$ cat src/rtl/banco_scanner_if.sv
// Debug-side control, banco read/write ports and dumped-item stream of banco_scanner.
// master = scanner side, slave = board debug logic together with banco.
interface banco_scanner_if #(
    parameter int size = 32
);
    logic            start;
    logic            mode;
    logic [4:0]      first_reg;
    logic [4:0]      last_reg;
    logic [size-1:0] fill_value;
    logic [4:0]      Read1;
    logic [size-1:0] Data1;
    logic [4:0]      WriteReg;
    logic [size-1:0] WriteData;
    logic            RegWrite;
    logic [size-1:0] out_data;
    logic [4:0]      out_index;
    logic            out_valid;
    logic            out_ready;
    logic            busy;
    logic            done;

    modport master (
        input  start, mode, first_reg, last_reg, fill_value, Data1, out_ready,
        output Read1, WriteReg, WriteData, RegWrite, out_data, out_index,
               out_valid, busy, done
    );

    modport slave (
        output start, mode, first_reg, last_reg, fill_value, Data1, out_ready,
        input  Read1, WriteReg, WriteData, RegWrite, out_data, out_index,
               out_valid, busy, done
    );
endinterface

$ cat src/rtl/banco_scanner.sv
// Walks a register range of banco: dump (2 cycles/reg, SEND stalls on out_ready) or fill (1 cycle/reg).
// All outputs registered; start is only seen in IDLE, done pulses one cycle at job end.
module banco_scanner #(
    parameter int size = 32
) (
    input  logic              clock,
    input  logic              reset_n,
    banco_scanner_if.master   bus
);
    typedef enum logic [2:0] {IDLE, READ, SEND, WRITE, DONE} state_t;

    state_t          state_q, state_d;
    logic [4:0]      cur_q, cur_d;
    logic [4:0]      last_q, last_d;
    logic [size-1:0] fill_q, fill_d;
    logic [size-1:0] out_data_q, out_data_d;
    logic [4:0]      out_index_q, out_index_d;
    logic            out_valid_q, out_valid_d;
    logic            reg_write_q, reg_write_d;
    logic            busy_q, busy_d;
    logic            done_q, done_d;

    always_ff @(posedge clock or negedge reset_n) begin
        if (!reset_n) begin
            state_q     <= IDLE;
            cur_q       <= '0;
            last_q      <= '0;
            fill_q      <= '0;
            out_data_q  <= '0;
            out_index_q <= '0;
            out_valid_q <= 1'b0;
            reg_write_q <= 1'b0;
            busy_q      <= 1'b0;
            done_q      <= 1'b0;
        end else begin
            state_q     <= state_d;
            cur_q       <= cur_d;
            last_q      <= last_d;
            fill_q      <= fill_d;
            out_data_q  <= out_data_d;
            out_index_q <= out_index_d;
            out_valid_q <= out_valid_d;
            reg_write_q <= reg_write_d;
            busy_q      <= busy_d;
            done_q      <= done_d;
        end
    end

    always_comb begin
        state_d     = state_q;
        cur_d       = cur_q;
        last_d      = last_q;
        fill_d      = fill_q;
        out_data_d  = out_data_q;
        out_index_d = out_index_q;
        out_valid_d = out_valid_q;
        reg_write_d = reg_write_q;
        busy_d      = busy_q;
        done_d      = 1'b0;
        unique case (state_q)
            IDLE: begin
                busy_d = 1'b0;
                if (bus.start) begin
                    cur_d  = bus.first_reg;
                    last_d = bus.last_reg;
                    fill_d = bus.fill_value;
                    busy_d = 1'b1;
                    if (bus.mode) begin
                        state_d     = WRITE;
                        reg_write_d = 1'b1;
                    end else begin
                        state_d = READ;
                    end
                end
            end
            READ: begin
                out_data_d  = bus.Data1;
                out_index_d = cur_q;
                out_valid_d = 1'b1;
                state_d     = SEND;
            end
            SEND: begin
                if (bus.out_ready) begin
                    out_valid_d = 1'b0;
                    if (cur_q == last_q) begin
                        state_d = DONE;
                        done_d  = 1'b1;
                    end else begin
                        cur_d   = cur_q + 5'd1;
                        state_d = READ;
                    end
                end
            end
            WRITE: begin
                // banco commits WriteReg=cur at this edge; the 5-bit add wraps 31 to 0
                if (cur_q == last_q) begin
                    reg_write_d = 1'b0;
                    state_d     = DONE;
                    done_d      = 1'b1;
                end else begin
                    cur_d = cur_q + 5'd1;
                end
            end
            DONE: begin
                busy_d  = 1'b0;
                state_d = IDLE;
            end
            default: state_d = IDLE;
        endcase
    end

    assign bus.Read1     = cur_q;
    assign bus.WriteReg  = cur_q;
    assign bus.WriteData = fill_q;
    assign bus.RegWrite  = reg_write_q;
    assign bus.out_data  = out_data_q;
    assign bus.out_index = out_index_q;
    assign bus.out_valid = out_valid_q;
    assign bus.busy      = busy_q;
    assign bus.done      = done_q;
endmodule
$ cat src/flat_wrapper.sv
// flat-port wrapper written by rule: the top's interface ports become plain ports
module banco_scanner_flat 
#(
    parameter int size = 32
)
  (clock, reset_n, bus_start, bus_mode, bus_first_reg, bus_last_reg, bus_fill_value, bus_Data1, bus_out_ready, bus_Read1, bus_WriteReg, bus_WriteData, bus_RegWrite, bus_out_data, bus_out_index, bus_out_valid, bus_busy, bus_done);
  banco_scanner_if #(.size(size)) bus_i ();
  input  logic clock;
  input  logic reset_n;
  input wire logic [$bits(bus_i.start)-1:0] bus_start;
  input wire logic [$bits(bus_i.mode)-1:0] bus_mode;
  input wire logic [$bits(bus_i.first_reg)-1:0] bus_first_reg;
  input wire logic [$bits(bus_i.last_reg)-1:0] bus_last_reg;
  input wire logic [$bits(bus_i.fill_value)-1:0] bus_fill_value;
  input wire logic [$bits(bus_i.Data1)-1:0] bus_Data1;
  input wire logic [$bits(bus_i.out_ready)-1:0] bus_out_ready;
  output wire logic [$bits(bus_i.Read1)-1:0] bus_Read1;
  output wire logic [$bits(bus_i.WriteReg)-1:0] bus_WriteReg;
  output wire logic [$bits(bus_i.WriteData)-1:0] bus_WriteData;
  output wire logic [$bits(bus_i.RegWrite)-1:0] bus_RegWrite;
  output wire logic [$bits(bus_i.out_data)-1:0] bus_out_data;
  output wire logic [$bits(bus_i.out_index)-1:0] bus_out_index;
  output wire logic [$bits(bus_i.out_valid)-1:0] bus_out_valid;
  output wire logic [$bits(bus_i.busy)-1:0] bus_busy;
  output wire logic [$bits(bus_i.done)-1:0] bus_done;
  assign bus_i.start = bus_start;
  assign bus_i.mode = bus_mode;
  assign bus_i.first_reg = bus_first_reg;
  assign bus_i.last_reg = bus_last_reg;
  assign bus_i.fill_value = bus_fill_value;
  assign bus_i.Data1 = bus_Data1;
  assign bus_i.out_ready = bus_out_ready;
  assign bus_Read1 = bus_i.Read1;
  assign bus_WriteReg = bus_i.WriteReg;
  assign bus_WriteData = bus_i.WriteData;
  assign bus_RegWrite = bus_i.RegWrite;
  assign bus_out_data = bus_i.out_data;
  assign bus_out_index = bus_i.out_index;
  assign bus_out_valid = bus_i.out_valid;
  assign bus_busy = bus_i.busy;
  assign bus_done = bus_i.done;
  banco_scanner #(.size(size)) u_core (.clock(clock), .reset_n(reset_n), .bus(bus_i));
endmodule
$ cat config.mk
export PLATFORM = asap7
export DESIGN_NAME = banco_scanner_flat
export DESIGN_NICKNAME = d
export VERILOG_FILES = /design/src/rtl/banco_scanner_if.sv /design/src/rtl/banco_scanner.sv /design/src/flat_wrapper.sv
export SDC_FILE = /design/constraint.sdc
export NUM_CORES = 1
export LEC_CHECK = 0
export BUFFER_PORTS_ARGS = -buffer_cell BUFx2_ASAP7_75t_R
export CORE_ASPECT_RATIO = 0.6
export CORE_MARGIN = 0.5
export CORE_UTILIZATION = 57
export CORNER = BC
export CTS_BUF_LIST = BUFx2_ASAP7_75t_R
export DETAILED_ROUTE_END_ITERATION = 7
export PLACE_DENSITY = 0.86
export SYNTH_ARGS = -nofsm -noshare
export SYNTH_HDL_FRONTEND = slang
export SYNTH_SLANG_ARGS = --single-unit
$ cat constraint.sdc
# times in ps, capacitances in fF
create_clock -name clock -period 530 [get_ports clock]
set_input_delay 132.5 -clock clock [delete_from_list [all_inputs] [get_ports clock]]
set_output_delay 132.5 -clock clock [all_outputs]
set_load 1 [all_outputs]
==> impl_results.md, run 1 <==
* RSZ-0062 raised after global routing: no
* Critical Path Start Type: flop
* Vias per cell at 6.03
* Die Area at 124 µm²
* Crit-path max cell delay at 58 ps
* Worst-path cell with the longest stage delay: DFFASRHQNx1
* Avg Cell Area, Syn at 0.146 µm²
* TritonCTS clock tree: done
* Number of global-route vias before repair at 4053
* GR Overflow Total at 0
* Fin util at 0.752
* Critical path required time at 398 ps
* Async SR Flop Fraction at 1.00
* Synth top area share at 0.558
* Largest cells by area after synthesis: DFFASRHQNx1, AO21x1, INVx1
* Hold_buf cts at 0
* Detailed-route DRC error count at 0
* Total core area at 98.4 µm²
* Fraction of layout instances using a drive strength above 1 at 0.366
* Top post-synthesis cells by count: DFFASRHQNx1, INVx1, AO21x1
* Setup_tns at 0 ps
* Crit share post-route at 0.553
* GPL Wtd Cong at 0.562
* Max-cap viol count at 0
* Post-Layout Cell Count at 693
* Fin Clk Skew at 4.78 ps
* Row Count at 28
* # setup viols final at 0
* Final WL at 1.08 mm
* Worst IR Drop VDD at 0.00415 V
* Starting DRT DRC Count at 146
* Most frequent cell after synthesis: DFFASRHQNx1
* Crit Path Class: reg2out
* Nets at 711
* Ys Warns at 1
* WL/cell at 1.55 µm
* Pwr/cell area at 16700 nW/µm²
* Die X at 14.1 µm
* Max Fclk at 3420 MHz
* Area Overhead vs Synth at 26.7%
* Final Power at 1240 µW
* Fillers at 502
* Slew HR at 0.234
* #FFs+latches synth at 86
* Setup Fix Bufs, Post-CTS at 0
* Final Hold Fails at 0
* GRT Util Overall at 0.110
* CTS root buf: BUFx2
* Yosys top cell by area: DFFASRHQNx1
* Clock transition at path regs at 27 ps
* Minimum clock period at 293 ps
* CTS resizes at 0
* CP Capture Type: primary output
* Main flop type after synthesis: DFFASRHQNx1
* CP arrival at 160 ps
* Static Leak at 0.0322 µW
* Routed M3 length at 471 µm
* Clock sinks at 86
* Worst hold path class: reg2reg
* Dpl cells at 677
* Worst-Skew Late Latency at 48 ps
* First-pass GRT wire length at 1.75 mm
* Half-perimeter wire length after placement at 812 µm
* Status: complete, no violations
* Hold path depth at 2
* Initial DRT Pass Iterations at 3
* H-Tree Depth at 3
* CP cell instances: INVx1, BUFx2
* Worst-Margin Slew at 245 ps
* M2 wire length at 378 µm
* Max Fanout on Critical Path at 8
* Vias at 4176
* Largest net degree at the start of global routing at 76
* Synthesized area at 58.4 µm²
* Mapped Cells at 401
* I/O pin total at 162
* Inserted Clock Buffers at 9
* ANT nets after route at 0
* Netlist cell types at 32
* R2R depth at 5
* Final Max Tran Viols at 0
* Die Y at 8.84 µm
* Initial Util at 0.594
* Seq/Total Area, Yosys at 0.558
* WL M4 at 172 µm
* Clock buffer depth at 2
* Port Buffers at 161
* N_diodes at 0
[critical path: cells and delay by family (launching register included)]
kind | cells | cell delay, ps
buffers and inverters | 2 | 54
flip-flops | 1 | 58
[final timing paths]
check	slack [ps]	from	end
setup / recovery	237	u_core.bus.Read1[0]	bus_WriteReg[0]
max in group asynchronous	317	reset_n	u_core.bus.WriteData[1]
min in group asynchronous	118	reset_n	u_core.bus.WriteData[24]
hold / removal	48	u_core.bus.out_data[9]	u_core.bus.out_data[9]
setup reg to reg	253	u_core.state_q[0]	u_core.state_q[1]
hold reg to reg	48	u_core.bus.out_data[9]	u_core.bus.out_data[9]
[cell families (layout without fill, tap and decap cells)]
group | after synthesis | after routing | synth area share
AOI/OAI and AO/OA | 98 | 98 | 0.158
xor gates and xnor gates | 5 | 5 | 0.0145
buffers and inverters | 111 | 262 | 0.109
DFF | 86 | 86 | 0.558
other | 1 | 86 | 0.000749
and+or+nand+nor | 100 | 100 | 0.160
[flip-flops by register name, summed over array words and instances (netlist names)]
name and count:
u_core.bus.out_data 32, u_core.bus.Read1 5, u_core.last_q 5, u_core.bus.out_valid 1, u_core.bus.out_index 5, u_core.bus.done 1
u_core.bus.WriteData 32, u_core.bus.RegWrite 1, u_core.bus.busy 1, u_core.state_q 3
[per-layer routing]
metal  GRT usage  part of all wire
M2         0.266              0.35
M3         0.196              0.44
M4        0.0492              0.16
M5        0.0381             0.050
M6             0                 0
M7             0                 0
[layout make-up]
class	instances	area [µm²]	share of cell area
Timing Repair Buffer	162	11.8	0.160
Tap cell	56	1.63	0.0221
Clock buffer	10	0.729	0.00986
Tie cell	86	3.76	0.0509
Clock inverter	6	0.350	0.00473
Multi-Input combinational cell	203	19.4	0.262
Inverter	84	3.69	0.0499
Sequential cell	86	32.6	0.441
[cells in the final DEF, fill, tap and decap left out, types with 5 or more instances in the layout]
cell	netlist	layout
AO21x1	74	74
TIEHIx1	1	86
DFFASRHQNx1	86	86
AND2x2	35	35
BUFx2	14	171
INVx1	83	83
NAND2x1	9	9
AND3x1	5	5
OA21x2	9	9
INVx2	1	7
NOR2x1	37	37
[through the flow]
stage	instance area [µm²]	hold slack [ps]	worst slack (ps)
after floorplan	62.1	47.7	289
after global placement	72.9	47.5	219
after detailed placement	72.9	47.5	216
after CTS	74.0	48.2	237
after global routing	74.0	49.4	229
final	74.0	48.4	237
[where the power goes]
part,switching [µW],internal [µW]
clock,78.5,28.8
combinational,289,340
sequential,86.5,415
total,454,784
Note: power is estimated with default switching activity, not from simulation.
==> inputs of run 2 (changes only) <==
- CORE_UTILIZATION: 57 -> 53
- PLACE_DENSITY: 0.86 -> 0.81
- clock period: 530 -> 300 ps (I/O delays scaled with it)
==> run 2 against run 1 <==
Clock power grew 82%. Non-clock buffer count grew 6. Sequential share of layout area shrank 0.41 points. Core utilization shrank 4.5 points. Power grew 77%. Critical path type unchanged.
==> impl_results.md, run 2 (synthesized netlist as in run 1, its figures left out) <==
* Status: complete, no violations (unchanged)
* Die Y at 9.13 µm (was 8.84 µm)
* Switching Fraction at 0.370 (was 0.367)
* Routed M3 length at 475 µm (was 471 µm)
* Initial DRT Pass Iterations at 3 (unchanged)
* Detailed-route DRC error count at 0 (unchanged)
* Max-cap viol count at 0 (unchanged)
* Max Fclk at 4270 MHz
* Clock sinks at 86 (unchanged)
* Most frequent cells in the layout: BUFx2, DFFASRHQNx1, TIEHIx1 (unchanged)
* TritonCTS clock tree: done (unchanged)
* H-Tree Depth at 3 (unchanged)
* Fraction of layout instances using a drive strength above 1 at 0.371 (was 0.366)
* Fin Clk Skew at 5.00 ps (was 4.78 ps)
* Number of global-route vias before repair at 4033 (was 4053)
* CP cell instances: INVx1, BUFx2 (unchanged)
* Starting DRT DRC Count at 108 (was 146)
* WL/cell at 1.57 µm (was 1.55 µm)
* CP top delay family: flip-flops (unchanged)
* Hold_buf cts at 0 (unchanged)
* CP arrival at 159 ps (was 160 ps)
* CP Capture Type: primary output (unchanged)
* Worst-path cell with the longest stage delay: DFFASRHQNx1 (unchanged)
* Worst-Skew Late Latency at 49 ps (was 48 ps)
* WL M4 at 147 µm (was 172 µm)
* Comb pwr share at 0.506 (was 0.508)
* Max Fanout on Critical Path at 8 (unchanged)
* Final Hold Fails at 0 (unchanged)
* CTS root buf: BUFx2 (unchanged)
* Inserted Clock Buffers at 9 (unchanged)
* Total core area at 106 µm² (was 98.4 µm²)
* R2R depth at 5 (unchanged)
* ANT nets after route at 0 (unchanged)
* Reg-to-reg slack, setup at 75 ps (was 253 ps)
* Final Max Tran Viols at 0 (unchanged)
* Part of the power in registers at 0.405 (about the same)
* Slew HR at 0.742 (was 0.234)
* Fin util at 0.706 (was 0.752)
* Setup Fix Bufs, Post-CTS at 0 (unchanged)
* NetSw at 809 µW (was 454 µW)
* Critical Path Start Type: flop (unchanged)
* Vias at 4148 (was 4176)
* Port Buffers at 161 (unchanged)
* CTS resizes at 0 (unchanged)
* Clock buffer depth at 2 (unchanged)
* # setup viols final at 0 (unchanged)
* M2 wire length at 419 µm (was 378 µm)
* Area Overhead vs Synth at 27.9% (was 26.7%)
* Half-perimeter wire length after placement at 836 µm (was 812 µm)
* RSZ-0062 raised after global routing: no (unchanged)
* GR Overflow Total at 0 (unchanged)
* Commonest non-fill, non-tap cell in the layout: BUFx2 (unchanged)
* Vias per cell at 5.93 (was 6.03)
* Worst hold path class: in2async (was reg2reg)
* Static Leak at 0.0328 µW (was 0.0322 µW)
* Crit share post-route at 0.781
* Die Area at 133 µm² (was 124 µm²)
* Internal power at 1380 µW (was 784 µW)
* Levels on crit path at 2 (unchanged)
* Clock power share at 0.089 (was 0.087)
* Final Power at 2190 µW (was 1240 µW)
* Row Count at 29 (was 28)
* Crit Path Class: reg2out (unchanged)
* Critical path required time at 225 ps (was 398 ps)
* Final WL at 1.10 mm (was 1.08 mm)
* Worst-Margin Slew at 82.7 ps (was 245 ps)
* I/O pin total at 162 (unchanged)
* Crit-path max cell delay at 57 ps (was 58 ps)
* Nets at 717 (was 711)
* N_diodes at 0 (unchanged)
* Die X at 14.6 µm (was 14.1 µm)
* First-pass GRT wire length at 1.79 mm (was 1.75 mm)
* Clock transition at path regs at 27 ps (about the same)
* Minimum clock period at 234 ps
* Largest net degree at the start of global routing at 44 (was 76)
* Pwr/cell area at 29300 nW/µm² (was 16700 nW/µm²)
* GPL Wtd Cong at 0.561 (was 0.562)
* Setup_tns at 0 ps (unchanged)
* Initial Util at 0.552 (was 0.594)
* GRT Util Overall at 0.105 (was 0.110)
* Buf/Inv on CP at 2 (unchanged)
* Worst IR Drop VDD at 0.00696 V (was 0.00415 V)
==> run 2: path summary, 6_finish.rpt <==
kind                                        start                       end
hold reg to reg            u_core.bus.out_data[7]    u_core.bus.out_data[7]
hold / removal                            reset_n  u_core.bus.WriteData[18]
min in group clock             bus_fill_value[31]  u_core.bus.WriteData[31]
setup reg to reg                u_core.state_q[0]   u_core.bus.WriteData[1]
setup / recovery              u_core.bus.Read1[0]              bus_Read1[0]
max in group asynchronous                 reset_n   u_core.bus.out_data[11]
==> run 2: per-stage QoR <==
stage	std cells	cell area, µm²	setup WS (ps)	hold WS (ps)
4_1_cts	700	74.7	64.4	30.9
6_report	700	74.7	65.7	31.9
3_3_place_gp	685	73.6	83.0	47.6
3_5_place_dp	685	73.6	81.8	47.5
2_1_floorplan	486	62.1	116	47.7
5_1_grt	700	74.7	57.1	27.3
==> run 2: worst reg2reg max path, stage by stage (launching register included) <==
cell and delay (ps):
DFFASRHQNx1 73, AND3x1 28, AND2x2 39, BUFx6f 33, NOR2x1 25, AO21x1 13
==> run 2: power groups by stage <==
stage	clock [µW]	sequential [µW]	combinational [µW]
6_report	195	885	1110
5_1_grt	210	897	1160
4_1_cts	199	886	1110
3_5_place_dp	0	898	1100
3_3_place_gp	0	896	1090
2_1_floorplan	0	851	890
==> run 2: layout make-up <==
cell class | count | area (µm²)
well taps | 58 | 1.69
tie cells | 86 | 3.76
clock inverters | 5 | 0.350
inverters | 84 | 3.69
flip-flops and latches | 86 | 32.6
repair buffers | 168 | 12.5
multi-input cells | 203 | 19.4
fillers | 604 | 31.0
clock buffers | 10 | 0.729
==> run 2: layer usage <==
metal / track usage / vias to the layer above / share of wire
M1: - / 1604 / -
M2: 0.260 / 2168 / 0.38
M3: 0.181 / 286 / 0.43
M4: 0.0445 / 90 / 0.13
M5: 0.0397 / 0 / 0.052
M6: 0 / 0 / 0
M7: 0 / - / 0
==> inputs of run 3 (changes only) <==
- clock period: 300 -> 230 ps (I/O delays scaled with it)
==> run 3 against run 2 <==
Sequential power grew 29%. Critical path type unchanged. Worst hold slack lost 20 ps. Global-route usage shrank 0.094 points. Sequential cell count is the same. Clock power grew 29%. Largest power group unchanged. Cell count grew 0.43%.
==> impl_results.md, run 3 (synthesized netlist as in run 1, its figures left out) <==
* Clock buffer depth at 2 (unchanged)
* Setup Fix Bufs, Post-CTS at 0 (unchanged)
* N_diodes at 0 (unchanged)
* Most frequent cells in the layout: BUFx2, DFFASRHQNx1, TIEHIx1 (unchanged)
* Critical Path Start Type: flop (unchanged)
* Commonest non-fill, non-tap cell in the layout: BUFx2 (unchanged)
* Setup_tns at 0 ps (unchanged)
* Detailed-route DRC error count at 0 (unchanged)
* First-pass GRT wire length at 1.81 mm (was 1.79 mm)
* Critical path required time at 173 ps (was 225 ps)
* Finished Cell Area at 75.1 µm² (was 74.7 µm²)
* Slew HR at 0.709 (was 0.742)
* Crit Path Class: reg2out (unchanged)
* CP cell instances: INVx1, BUFx2 (unchanged)
* Worst-Skew Late Latency at 48 ps (was 49 ps)
* Final Max Tran Viols at 0 (unchanged)
* GPL Wtd Cong at 0.553 (was 0.561)
* Die Area at 133 µm² (unchanged)
* Inserted Clock Buffers at 9 (unchanged)
* Final Power at 2860 µW (was 2190 µW)
* Row Count at 29 (unchanged)
* Worst-Margin Slew at 93.2 ps (was 82.7 ps)
* CTS root buf: BUFx2 (unchanged)
* TritonCTS clock tree: done (unchanged)
* Port Buffers at 161 (unchanged)
* Max-cap viol count at 0 (unchanged)
* Total core area at 106 µm² (unchanged)
* Worst reg2reg startpoint: u_core.state_q[0] (unchanged)
* Reg-to-reg slack, setup at 17 ps (was 75 ps)
* Area Overhead vs Synth at 28.6% (was 27.9%)
* Initial DRT Pass Iterations at 3 (unchanged)
* Crit share post-route at 0.937
* Initial Util at 0.552 (unchanged)
* Vias at 4197 (was 4148)
* Fin Clk Skew at 4.47 ps (was 5.00 ps)
* Worst hold path class: in2async (unchanged)
* Status: complete, no violations (unchanged)
* Crit-path max cell delay at 57 ps (about the same)
* Die X at 14.6 µm (unchanged)
* GR Overflow Total at 0 (unchanged)
* R2R depth at 6 (was 5)
* # setup viols final at 0 (unchanged)
* Max Fanout on Critical Path at 8 (unchanged)
* Final Hold Fails at 0 (unchanged)
* Hold_buf cts at 0 (unchanged)
* Die Y at 9.13 µm (unchanged)
* Half-perimeter wire length after placement at 839 µm (was 836 µm)
* Fraction of layout instances using a drive strength above 1 at 0.374 (was 0.371)
* CTS resizes at 0 (unchanged)
* CP Capture Type: primary output (unchanged)
* Starting DRT DRC Count at 148 (was 108)
* Pre-CTS setup slack at 32.3 ps (was 81.8 ps)
* Worst IR Drop VDD at 0.00896 V (was 0.00696 V)
* Clock transition at path regs at 29 ps (was 27 ps)
* Fin util at 0.710 (was 0.706)
* ANT nets after route at 0 (unchanged)
* Pwr/cell area at 38200 nW/µm² (was 29300 nW/µm²)
* Clock sinks at 86 (unchanged)
* Max Fclk at 4640 MHz
* Worst reg2reg endpoint: u_core.state_q[1] (was u_core.bus.WriteData[1])
* Worst-path cell with the longest stage delay: DFFASRHQNx1 (unchanged)
* RSZ-0062 raised after global routing: no (unchanged)
* Nets at 720 (was 717)
* Vias per cell at 5.97 (was 5.93)
* Number of global-route vias before repair at 4103 (was 4033)
* WL/cell at 1.57 µm (about the same)
* Setup ws final at 14.5 ps (was 65.7 ps)
* H-Tree Depth at 3 (unchanged)
* Post-DP Area at 74.0 µm² (was 73.6 µm²)
* I/O pin total at 162 (unchanged)
* Static Leak at 0.0333 µW (was 0.0328 µW)
* GRT Util Overall at 0.104 (was 0.105)
* Final WL at 1.10 mm (about the same)
* Minimum clock period at 216 ps
* CP arrival at 158 ps (was 159 ps)
* Largest net degree at the start of global routing at 56 (was 44)
## run 3: changes by cell type in the layout (fill, tap and decap cells not counted)
cell / before / now
INVx2: 3 / 5
BUFx6f: 2 / 5
INVx4: 1 / 0
INVx3: 2 / 0
INVx5: 0 / 1
## run 3: how the worst max path moves through the flow
stage                                     end  slack (ps)                 from
after floorplan           u_core.bus.Read1[4]          54  u_core.bus.Read1[4]
after global placement      u_core.state_q[1]          34    u_core.state_q[0]
after detailed placement    u_core.state_q[1]          32    u_core.state_q[0]
after CTS                     bus_WriteReg[0]          12  u_core.bus.Read1[0]
after global routing             bus_Read1[0]           6  u_core.bus.Read1[0]
final                         bus_WriteReg[0]          14  u_core.bus.Read1[0]
## run 3: report_power, final
| part | switching (µW) | internal (µW) |
|---|---|---|
| Clock | 185 | 67.5 |
| Sequential | 187 | 955 |
| Combinational | 685 | 787 |
## run 3: per-stage QoR
step | hold WS, ps | instances
finish | 12.1 | 703
global route | 9.46 | 703
CTS | 10.9 | 703
detailed placement | 47.6 | 688
global placement | 47.5 | 688
floorplan | 40.6 | 486
## run 3: critical path: cells and delay by family, from the launching register on
family | cells | cell delay (ps)
buffers and inverters | 2 | 53
DFF | 1 | 57
## run 3: area by class of cell
cell class,count,area (µm²)
inverter,84,3.69
timing repair buffer,171,12.9
tap,58,1.69
clock buffer,10,0.729
tie,86,3.76
multi-input combinational,203,19.4
fill,571,30.6
sequential,86,32.6
clock inverter,5,0.335
## run 3: per-layer routing
| metal | track usage | share of wire | wire length, µm | up-vias |
|---|---|---|---|---|
| M2 | 0.264 | 0.39 | 430 | 2174 |
| M6 | 0 | 0 | 0 | 0 |
| M4 | 0.0436 | 0.14 | 150 | 93 |
| M7 | 0 | 0 | 0 | - |
| M3 | 0.174 | 0.42 | 463 | 321 |
| M5 | 0.0394 | 0.053 | 58 | 0 |
| M1 | - | - | - | 1609 |
